$ cat src/rtl/bpfcap_dma_engine.sv
// Descriptor-queued memory-to-memory copy engine: CSR slave, burst read master,
// data FIFO and burst write master, with completion counters and a maskable irq.
module bpfcap_dma_engine #(
  parameter int DATA_W     = 32,
  parameter int ADDR_W     = 32,
  parameter int BURST_MAX  = 16,
  parameter int FIFO_DEPTH = 64,
  parameter int DESC_DEPTH = 4
) (
  input  logic              clk,
  input  logic              reset,
  input  logic [2:0]        avs_s0_address,
  input  logic              avs_s0_write,
  input  logic [31:0]       avs_s0_writedata,
  input  logic              avs_s0_read,
  output logic [31:0]       avs_s0_readdata,
  output logic [ADDR_W-1:0] avs_m0_address,
  output logic              avs_m0_read,
  output logic [15:0]       avs_m0_burstcount,
  input  logic              avs_m0_waitrequest,
  input  logic [DATA_W-1:0] avs_m0_readdata,
  input  logic              avs_m0_readdatavalid,
  output logic [ADDR_W-1:0] avs_m1_address,
  output logic              avs_m1_write,
  output logic [DATA_W-1:0] avs_m1_writedata,
  output logic [15:0]       avs_m1_burstcount,
  input  logic              avs_m1_waitrequest,
  output logic              irq
);
  localparam int SH = $clog2(DATA_W / 8);
  localparam int FA = $clog2(FIFO_DEPTH);
  localparam int FW = FA + 1;
  localparam int QA = $clog2(DESC_DEPTH);
  localparam int QW = QA + 1;
  localparam logic [QW-1:0] QFULL = QW'(DESC_DEPTH);

  typedef enum logic [1:0] {IDLE = 2'd0, LOAD = 2'd1, XFER = 2'd2, DONE = 2'd3} state_t;
  typedef struct packed {logic [31:0] src; logic [31:0] lim; logic [31:0] dst;} desc_t;

  state_t state, state_nx;
  logic load, done, busy;
  logic enable, irq_en, clr_pend, overflow, irq_pending, clr_now;
  logic [31:0] src_begin, src_end, dst_base, done_count, bytes_done;

  desc_t q_mem [DESC_DEPTH];
  desc_t head;
  logic [QA-1:0] q_wp, q_rp;
  logic [QW-1:0] q_cnt;
  logic q_full, q_empty, push_req, push, pop;

  logic [DATA_W-1:0] f_mem [FIFO_DEPTH];
  logic [FA-1:0] f_wp, f_rp;
  logic [FW-1:0] f_used, outstanding;
  logic [31:0] cur_beats, rd_rem, wr_rem, wr_left, credit, rd_len, wr_len, beats;
  logic rd_go, rd_acc, wr_go, wr_beat, rvalid;

  assign head     = q_mem[q_rp];
  assign beats    = (head.lim - head.src) >> SH;
  assign q_full   = (q_cnt == QFULL);
  assign q_empty  = (q_cnt == '0);
  assign push_req = avs_s0_write && avs_s0_address == 3'd2 && avs_s0_writedata > src_begin;
  assign pop      = done;
  assign push     = push_req && (!q_full || pop);
  assign clr_now  = clr_pend && state == IDLE;
  assign rd_acc   = avs_m0_read && !avs_m0_waitrequest;
  assign wr_beat  = avs_m1_write && !avs_m1_waitrequest;
  // beats arriving after a reset abandoned their burst are ignored
  assign rvalid   = avs_m0_readdatavalid && outstanding != '0;
  assign avs_m1_writedata = avs_m1_write ? f_mem[f_rp] : '0;
  assign irq = irq_pending & irq_en;

  always_ff @(posedge clk) begin
    if (!reset) state <= IDLE;
    else        state <= state_nx;
  end

  always_comb begin
    state_nx = state;
    case (state)
      IDLE: if (enable && !q_empty && !clr_pend) state_nx = LOAD;
      LOAD: state_nx = XFER;
      XFER: if (wr_rem == '0) state_nx = DONE;
      DONE: state_nx = IDLE;
      default: state_nx = IDLE;
    endcase
  end

  always_comb begin
    load = 1'b0;
    done = 1'b0;
    busy = 1'b1;
    case (state)
      IDLE: busy = 1'b0;
      LOAD: load = 1'b1;
      DONE: done = 1'b1;
      default: ;
    endcase
  end

  // Reads only launch a full burst or the tail, and only into guaranteed FIFO space.
  always_comb begin
    credit = 32'(FIFO_DEPTH) - 32'(f_used) - 32'(outstanding);
    rd_len = 32'(BURST_MAX);
    if (rd_rem < rd_len) rd_len = rd_rem;
    if (credit < rd_len) rd_len = credit;
    wr_len = 32'(BURST_MAX);
    if (wr_rem < wr_len) wr_len = wr_rem;
    rd_go = state == XFER && !avs_m0_read && rd_rem != '0 &&
            (rd_len == 32'(BURST_MAX) || rd_len == rd_rem);
    wr_go = state == XFER && !avs_m1_write && wr_rem != '0 && 32'(f_used) >= wr_len;
  end

  always_ff @(posedge clk) begin
    if (!reset) begin
      {enable, irq_en, clr_pend, overflow, irq_pending} <= '0;
      {src_begin, src_end, dst_base, done_count, bytes_done} <= '0;
      avs_s0_readdata <= '0;
    end else begin
      if (clr_now) clr_pend <= 1'b0;
      if (avs_s0_write) begin
        case (avs_s0_address)
          3'd0: begin
            enable <= avs_s0_writedata[0];
            irq_en <= avs_s0_writedata[1];
            if (avs_s0_writedata[2]) clr_pend <= 1'b1;
          end
          3'd1: src_begin <= avs_s0_writedata;
          3'd2: src_end   <= avs_s0_writedata;
          3'd3: dst_base  <= avs_s0_writedata;
          default: ;
        endcase
      end
      if (clr_now) overflow <= 1'b0;
      else if (push_req && q_full && !pop) overflow <= 1'b1;
      // a completion in the same cycle as a software clear keeps the flag set
      if (done) irq_pending <= 1'b1;
      else if (clr_now || (avs_s0_write && avs_s0_address == 3'd4 && avs_s0_writedata[11]))
        irq_pending <= 1'b0;
      if (clr_now) begin
        done_count <= '0;
        bytes_done <= '0;
      end else if (done) begin
        done_count <= done_count + 32'd1;
        bytes_done <= bytes_done + (cur_beats << SH);
      end
      if (avs_s0_read) begin
        case (avs_s0_address)
          3'd0: avs_s0_readdata <= {30'd0, irq_en, enable};
          3'd1: avs_s0_readdata <= src_begin;
          3'd2: avs_s0_readdata <= src_end;
          3'd3: avs_s0_readdata <= dst_base;
          3'd4: avs_s0_readdata <= {20'd0, irq_pending, overflow, q_full, busy,
                                    4'(q_cnt), 2'd0, state};
          3'd5: avs_s0_readdata <= done_count;
          3'd6: avs_s0_readdata <= bytes_done;
          default: avs_s0_readdata <= '0;
        endcase
      end
    end
  end

  always_ff @(posedge clk) begin
    if (push) q_mem[q_wp] <= '{src: src_begin, lim: avs_s0_writedata, dst: dst_base};
    if (rvalid) f_mem[f_wp] <= avs_m0_readdata;
  end

  always_ff @(posedge clk) begin
    if (!reset || clr_now) begin
      q_wp <= '0;
      q_rp <= '0;
      q_cnt <= '0;
    end else begin
      if (push) q_wp <= q_wp + 1'b1;
      if (pop)  q_rp <= q_rp + 1'b1;
      q_cnt <= q_cnt + QW'(push) - QW'(pop);
    end
  end

  always_ff @(posedge clk) begin
    if (!reset) begin
      {avs_m0_read, avs_m1_write} <= '0;
      {avs_m0_address, avs_m1_address} <= '0;
      {avs_m0_burstcount, avs_m1_burstcount} <= '0;
      {cur_beats, rd_rem, wr_rem, wr_left} <= '0;
      {f_wp, f_rp, f_used, outstanding} <= '0;
    end else begin
      if (load) begin
        cur_beats      <= beats;
        rd_rem         <= beats;
        wr_rem         <= beats;
        avs_m0_address <= ADDR_W'(head.src);
        avs_m1_address <= ADDR_W'(head.dst);
      end
      if (rd_acc) begin
        avs_m0_read    <= 1'b0;
        avs_m0_address <= avs_m0_address + (ADDR_W'(avs_m0_burstcount) << SH);
        rd_rem         <= rd_rem - 32'(avs_m0_burstcount);
      end else if (rd_go) begin
        avs_m0_read       <= 1'b1;
        avs_m0_burstcount <= 16'(rd_len);
      end
      outstanding <= outstanding + (rd_acc ? FW'(avs_m0_burstcount) : FW'(0)) - FW'(rvalid);
      if (wr_go) begin
        avs_m1_write      <= 1'b1;
        avs_m1_burstcount <= 16'(wr_len);
        wr_left           <= wr_len;
      end
      if (wr_beat) begin
        wr_rem  <= wr_rem - 32'd1;
        wr_left <= wr_left - 32'd1;
        if (wr_left == 32'd1) begin
          avs_m1_write   <= 1'b0;
          avs_m1_address <= avs_m1_address + (ADDR_W'(avs_m1_burstcount) << SH);
        end
      end
      if (rvalid)  f_wp <= f_wp + 1'b1;
      if (wr_beat) f_rp <= f_rp + 1'b1;
      f_used <= f_used + FW'(rvalid) - FW'(wr_beat);
    end
  end
endmodule
$ cat config.mk
export PLATFORM = ihp-sg13g2
export DESIGN_NAME = bpfcap_dma_engine
export DESIGN_NICKNAME = d
export VERILOG_FILES = /design/src/rtl/bpfcap_dma_engine.sv
export SDC_FILE = /design/constraint.sdc
export NUM_CORES = 2
export LEC_CHECK = 0
export BUFFER_PORTS_ARGS = -buffer_cell sg13g2_buf_2
export CORE_MARGIN = 20
export CORE_UTILIZATION = 60
export CTS_CLUSTER_DIAMETER = 40
export DETAILED_ROUTE_END_ITERATION = 8
export GPL_TIMING_DRIVEN = 0
export HOLD_SLACK_MARGIN = 0.05
export PLACE_DENSITY = 0.82
export SLEW_MARGIN = 20
export SYNTH_ARGS = -nofsm -noshare
export SYNTH_HDL_FRONTEND = slang
export SYNTH_SLANG_ARGS = --single-unit
export TNS_END_PERCENT = 30
$ cat constraint.sdc
create_clock -name clk -period 3.6 [get_ports clk]
set_clock_uncertainty 0.2 [all_clocks]
set_input_delay 0.36 -clock clk [delete_from_list [all_inputs] [get_ports clk]]
set_output_delay 0.36 -clock clk [all_outputs]
set_load 0.03 [all_outputs]
# Yosys cells after proc, flatten, opt, wreduce, memory -nomap -nowiden
# Memories as Yosys holds them, arrays and structs flattened. A register that Yosys moved wholly into a read port is not among the register bits.
# Index checks and enable logic that the tools add are counted.
[word_totals] register_bits=456 ram_bits=2432 word_cells=164 mem_count=2
[mem_list] memory="f_mem" depth=64 width=32 rd=1 rd_clocked_by_memory_dff=1 write_ports=1 line="51" text="logic [DATA_W-1:0] f_mem [FIFO_DEPTH];"
[mem_list] memory="q_mem" depth=4 width=96 rd=1 rd_clocked_by_memory_dff=1 write_ports=1 line="45" text="desc_t q_mem [DESC_DEPTH];"
[op_classes] addsub=20 n_lt_le_gt_ge=5 eq_ne=15 muxes=39 bitwise=3 reduce_logical=51
[op_table] operator="$mux W32" count=14
[op_table] operator="$pmux W32 S7" count=1
[op_table] operator="$add A32 B18 Y32" count=2
[op_table] operator="$lt A32 B5 Y1 const B" count=2
[op_table] operator="$reduce_bool A32 Y1" count=2
[op_table] operator="$sub A32 B1 Y32 const B" count=2
[op_table] operator="$add A32 B1 Y32 const B" count=1
[op_table] operator="$add A32 B32 Y32" count=1
[op_table] operator="$eq A32 B1 Y1 const B" count=1
[op_table] operator="$eq A32 B32 Y1" count=1
[op_table] operator="$eq A32 B5 Y1 const B" count=1
[op_table] operator="$ge A7 B32 Y1" count=1
[op_table] operator="$gt A32 B32 Y1" count=1
[op_table] operator="$logic_not A32 Y1" count=1
[op_table] operator="$lt A32 B32 Y1" count=1
[op_table] operator="$sub A32 B16 Y32" count=1
[op_table] operator="$sub A32 B32 Y32" count=1
[op_table] operator="$logic_and A1 B1 Y1" count=19
[op_table] operator="$mux W1" count=16
[op_table] operator="$sub A7 B1 Y7" count=2
[op_table] operator="$add A6 B1 Y6 const B" count=2
[op_table] operator="$eq A3 B3 Y1 const B" count=4
[op_table] operator="$mux W6" count=2
[op_table] operator="$reduce_and A2 Y1" count=6
[op_table] operator="other kinds (25)" count=48

# Logic depth before layout (Yosys ltp)
[logic_depth] ltp_word=8 mapped_depth=23 ltp_nobuf=15

# Worst setup path after synthesis
# Ideal clock, no wire load.
[synth_timing] kind="register -> register" from="reg done_count[2]" to="reg done_count[31]" arrival_time_ps=2790 required_ps=3280 setup_slack_ps=490 stages_incl_launch_ff=23 n_path_buf=7 synth_period_minus_slack_ps=3110 cell_sequence="dfrbpq_1 > buf_8 > nand4_1 > buf_4 > nor4_2 > nand4_1 > nor2_2 > and4_1 > buf_8 > and4_1 > buf_8 > and4_1 > buf_8 > nand3_1 > nor2_2 > and4_2 > and2_2 > buf_8 > and4_1 > buf_8 > nand3_1 > xor2_1 > nor2_2"
[synth_via] elab_chain_cells=1
[synth_rtl] element="start: declaration" line="43" text="logic [31:0] src_begin, src_end, dst_base, done_count, bytes_done;"
[synth_rtl] element="start signal: assignment" line="143" text="done_count <= done_count + 32'd1;"
[synth_rtl] element="$add A32 B1 Y32" line="143"
# Every way passes these cells.
# A chain may end at the register's enable or synchronous reset.

# Worst setup path in the final report
[layout_timing] from="in avs_s0_writedata[28]" to="mem q_mem[0][84] in the netlist's numbering"
[layout_via] elab_chain_cells=5
[layout_rtl] element="start: declaration" line="14" text="input logic [31:0] avs_s0_writedata,"
[layout_rtl] element="$gt A32 B32 Y1" line="61" text="assign push_req = avs_s0_write && avs_s0_address == 3'd2 && avs_s0_writedata > src_begin;"
[layout_rtl] element="$logic_and A1 B1 Y1" line="61"
[layout_rtl] element="$logic_and A1 B1 Y1" line="63" text="assign push = push_req && (!q_full || pop);"
[layout_rtl] element="$mux W1" line="163" text="if (push) q_mem[q_wp] <= '{src: src_begin, lim: avs_s0_writedata, dst: dst_base};"
[layout_rtl] element="$mux W1 (not written as such)" line="163"
[layout_rtl] element="end: declaration" line="45"
# Every way passes these cells.

==> impl_metrics.py <==
metrics = {
    "placed_design": {
        "place_inst": 14214,
        "placedInstanceArea_um2": 280000,
        "routabilityCongestion": 0.570,
        "hpwl_um": 596000,
        "port_buffers": 145,
    },
    "power": {
        "vdd_drop_max_v": 0.0109,
        "power_density_nw_per_um2": 289,
        "total_power_w": 0.0920,
        "leakage_nw": 8870,
    },
    "setup_path": {
        "reg2reg_slack_ps": 50,
        "crit_required_ps": 3770,
        "crit_path_end": "q_mem[0][84]",
        "crit_type": "in -> reg",
        "max_stage_delay_ps": 340,
        "critPathMaxFanout": 8,
        "crit_start": "avs_s0_writedata[28]",
        "worst_path_max_delay_cell": "dlygate4sd3_1",
        "cp-end-kind": "register",
        "r2r_end": "f_mem[52][17]",
        "path_cells": "dlygate4sd3_1 -> buf_1 -> buf_1 -> xor2_1 -> nor4_1 -> nand4_1 -> nor3_1 -> o21ai_1 -> o21ai_1 -> a21oi_1 -> nor2b_1 -> buf_4 -> nand2_2 -> nor3_1 -> buf_4 -> buf_2 -> buf_4 -> buf_2 -> buf_2 -> mux2_1",
        "critPathLaunchType": "primary input",
        "reg2reg_from": "outstanding[3]",
        "r2r_cells": 15,
        "cp.arrival_ps": 3840,
    },
    "synthesis": {
        "synth-seq-area-share": 0.559,
        "ys_seq_elements": 2872,
        "synthCells": 10343,
        "avgSynthCellArea_um2": 24.3,
        "synth_top_area_share": 0.559,
        "yosys-top-cells-area": "dfrbpq_1 (56%), mux2_1 (18%), mux4_1 (11%), buf_1 (3.7%), nor2_1 (1.3%)",
        "ys_warn_count": 1,
        "yosys.cell_types.count": 38,
        "yosysMostFrequentCell": "dfrbpq_1",
        "syn_area_um2": 252000,
        "ys.flop_type": "dfrbpq_1",
        "yosys.area.top_type": "dfrbpq_1",
        "synthTopCellsByCount": "dfrbpq_1 (2,872), mux2_1 (2,543), buf_1 (1,282)",
    },
    "die": {
        "design.core.area_um2": 416000,
        "io_pins": 237,
        "die_area_um2": 473000,
        "num_rows": 170,
        "die_y_um": 688,
        "tap-cell-count": 0,
        "fp.dieW_um": 688,
        "start_util": 0.605,
    },
    "detailed_routing": {
        "via_count": 108042,
        "routed_via_density": 7.04,
        "ant_nets": 0,
        "drt-initial-drc-count": 11561,
        "wirelength_um": 775000,
        "avgRoutedWirePerCell_um": 50.5,
        "dr.pass1.iters": 5,
        "drc": 0,
    },
    "sta": {
        "min_period_over_period": 1.02,
        "finalSetupViolCount": 46,
        "fin_setup_tns_ps": -1270,
        "slew_violations": 0,
        "max_freq_mhz": 272,
        "maxSlewHeadroom": 0.610,
        "grt_setup_unrepaired": "true",
        "hold_slack_ps": 88.5,
        "hold_viol_final": 0,
        "worst_slew_pin_slew_ps": 979,
        "min_period_ps": 3670,
        "drv_fanout": 6,
        "fin_ws_ps": -72.6,
    },
    "clock_network": {
        "numCtsBuffers": 647,
        "clk_pin_slew_ps": 20,
        "clock-sinks": 2872,
        "clockBufferDepth": 4,
        "cts_tree": "done",
        "htree_levels": 7,
        "root_buffer": "buf_16",
        "insertion_delay_ps": 500,
    },
    "hold_path": {
        "hp-class": "reg -> reg",
    },
    "run_status": {
        "status": "finished, violations left",
        "violations": "fanout limit, setup timing",
    },
    "global_route": {
        "grtUsageTotal": 0.201,
        "grt_max_degree": 17,
        "grt_pass1_vias": 102683,
        "grt_first_pass_wirelength_um": 1030000,
        "overflow": 0,
        "antenna_found_initial": 10,
    },
    "finish": {
        "fin_nets": 15072,
        "syn_to_final_growth_pct": 26.8,
        "layout-drive-gt1-share": 0.0976,
        "final_cell_area_um2": 319000,
        "n_fill_cell": 14149,
        "fin_cells": 15344,
    },
    "flow_run": {
        "maxCapViolCount": 0,
    },
}
## cell families after synthesis
logic type,after synthesis,share of synthesized area
compound gates,877,0.0348
flops,2872,0.559
other cells,2,0.0000577
buf+inv,1486,0.0447
simple gates,1616,0.0544
mux,3279,0.295
xor+xnor,211,0.0122
## stage by stage
stage / worst slack [ps] / utilization
detailed placement: -2640 / 0.673
floorplan: 490 / -
finish: -72.6 / 0.767
CTS: -25.9 / 0.765
global placement: -1860 / 0.659
global route: -89.7 / 0.767
## report_power, final
group | total [W] | switching [W] | internal (W)
registers | 0.0453 | 0.000429 | 0.0449
logic | 0.00501 | 0.00295 | 0.00206
clock network | 0.0417 | 0.0126 | 0.0292
## cell usage in the layout (no fill, tap or decap), drive strengths merged, types with 34 or more instances in the layout
cell type and n:
a21o 34, inv 333, nand2 335, tiehi 2872, nand2b 126, xnor2 143, and2 160, xor2 68
o21ai 309, a21oi 353, nor4 37, nor2 471, a221oi 94, mux4 736, buf 3160, mux2 2543
dlygate4sd3 86, nor2b 147, a22oi 87, nand3 89, or2 44, nor3 108, dfrbpq 2872
## flip-flops by register name, indices dropped and copies added (netlist names), 7 cells and up, named ones only
| register | flops |
|---|---|
| f_mem | 2048 |
| q_mem | 384 |
| avs_m0_address | 32 |
| avs_m1_address | 32 |
| avs_s0_readdata | 32 |
| done_count | 32 |
| dst_base | 32 |
| rd_rem | 32 |
| src_begin | 32 |
| src_end | 32 |
| wr_left | 32 |
| wr_rem | 32 |
| bytes_done | 30 |
| cur_beats | 30 |
| f_used | 7 |
| outstanding | 7 |
## cell type report
cell class	count	area (um2)	area share
antenna	16	87.1	0.000273
clock inverter	225	1570	0.00494
buffer	1358	11300	0.0353
timing repair buffer	1134	11400	0.0359
multi-input combinational	5983	99800	0.313
tie	2894	21000	0.0658
sequential	2872	141000	0.441
clock buffer	754	32500	0.102
inverter	108	591	0.00185
## how the worst min path moves through the flow
stage          cells past startpoint                from           end
4_1_cts                            4  avs_m0_readdata[2]  f_mem[63][2]
3_5_place_dp                       2        q_mem[1][62]  q_mem[1][62]
3_3_place_gp                       2        q_mem[3][95]  q_mem[3][95]
6_report                           2        q_mem[3][89]  q_mem[3][89]
5_1_grt                            2        q_mem[1][62]  q_mem[1][62]
2_1_floorplan                      2        q_mem[1][44]  q_mem[1][44]
## worst max-delay path, delay by kind of cell
family,cells,cell delay (ps)
and+or+nand+nor,6,1050
muxes,1,200
xor gates and xnor gates,1,160
AOI/OAI and AO/OA,3,220
buffers and inverters,9,1820
## repair_timing
action / in CTS / in global routing
pin swaps: 14 / 23
setup buffers: 27 / 40
gates resized for setup: 542 / 106
hold endpoints to repair: 387 / 0
hold buffers: 86 / 0
endpoints found under the setup margin: 279 / 500
## per-layer routing
metal | global-route usage | vias to the layer above | wire length (um)
Metal1 | - | 46885 | -
Metal4 | 0.0684 | 463 | 113000
Metal5 | 0.00305 | - | 6710
Metal2 | 0.459 | 52738 | 343000
Metal3 | 0.296 | 7956 | 312000
(Power assumes the default switching activity.)
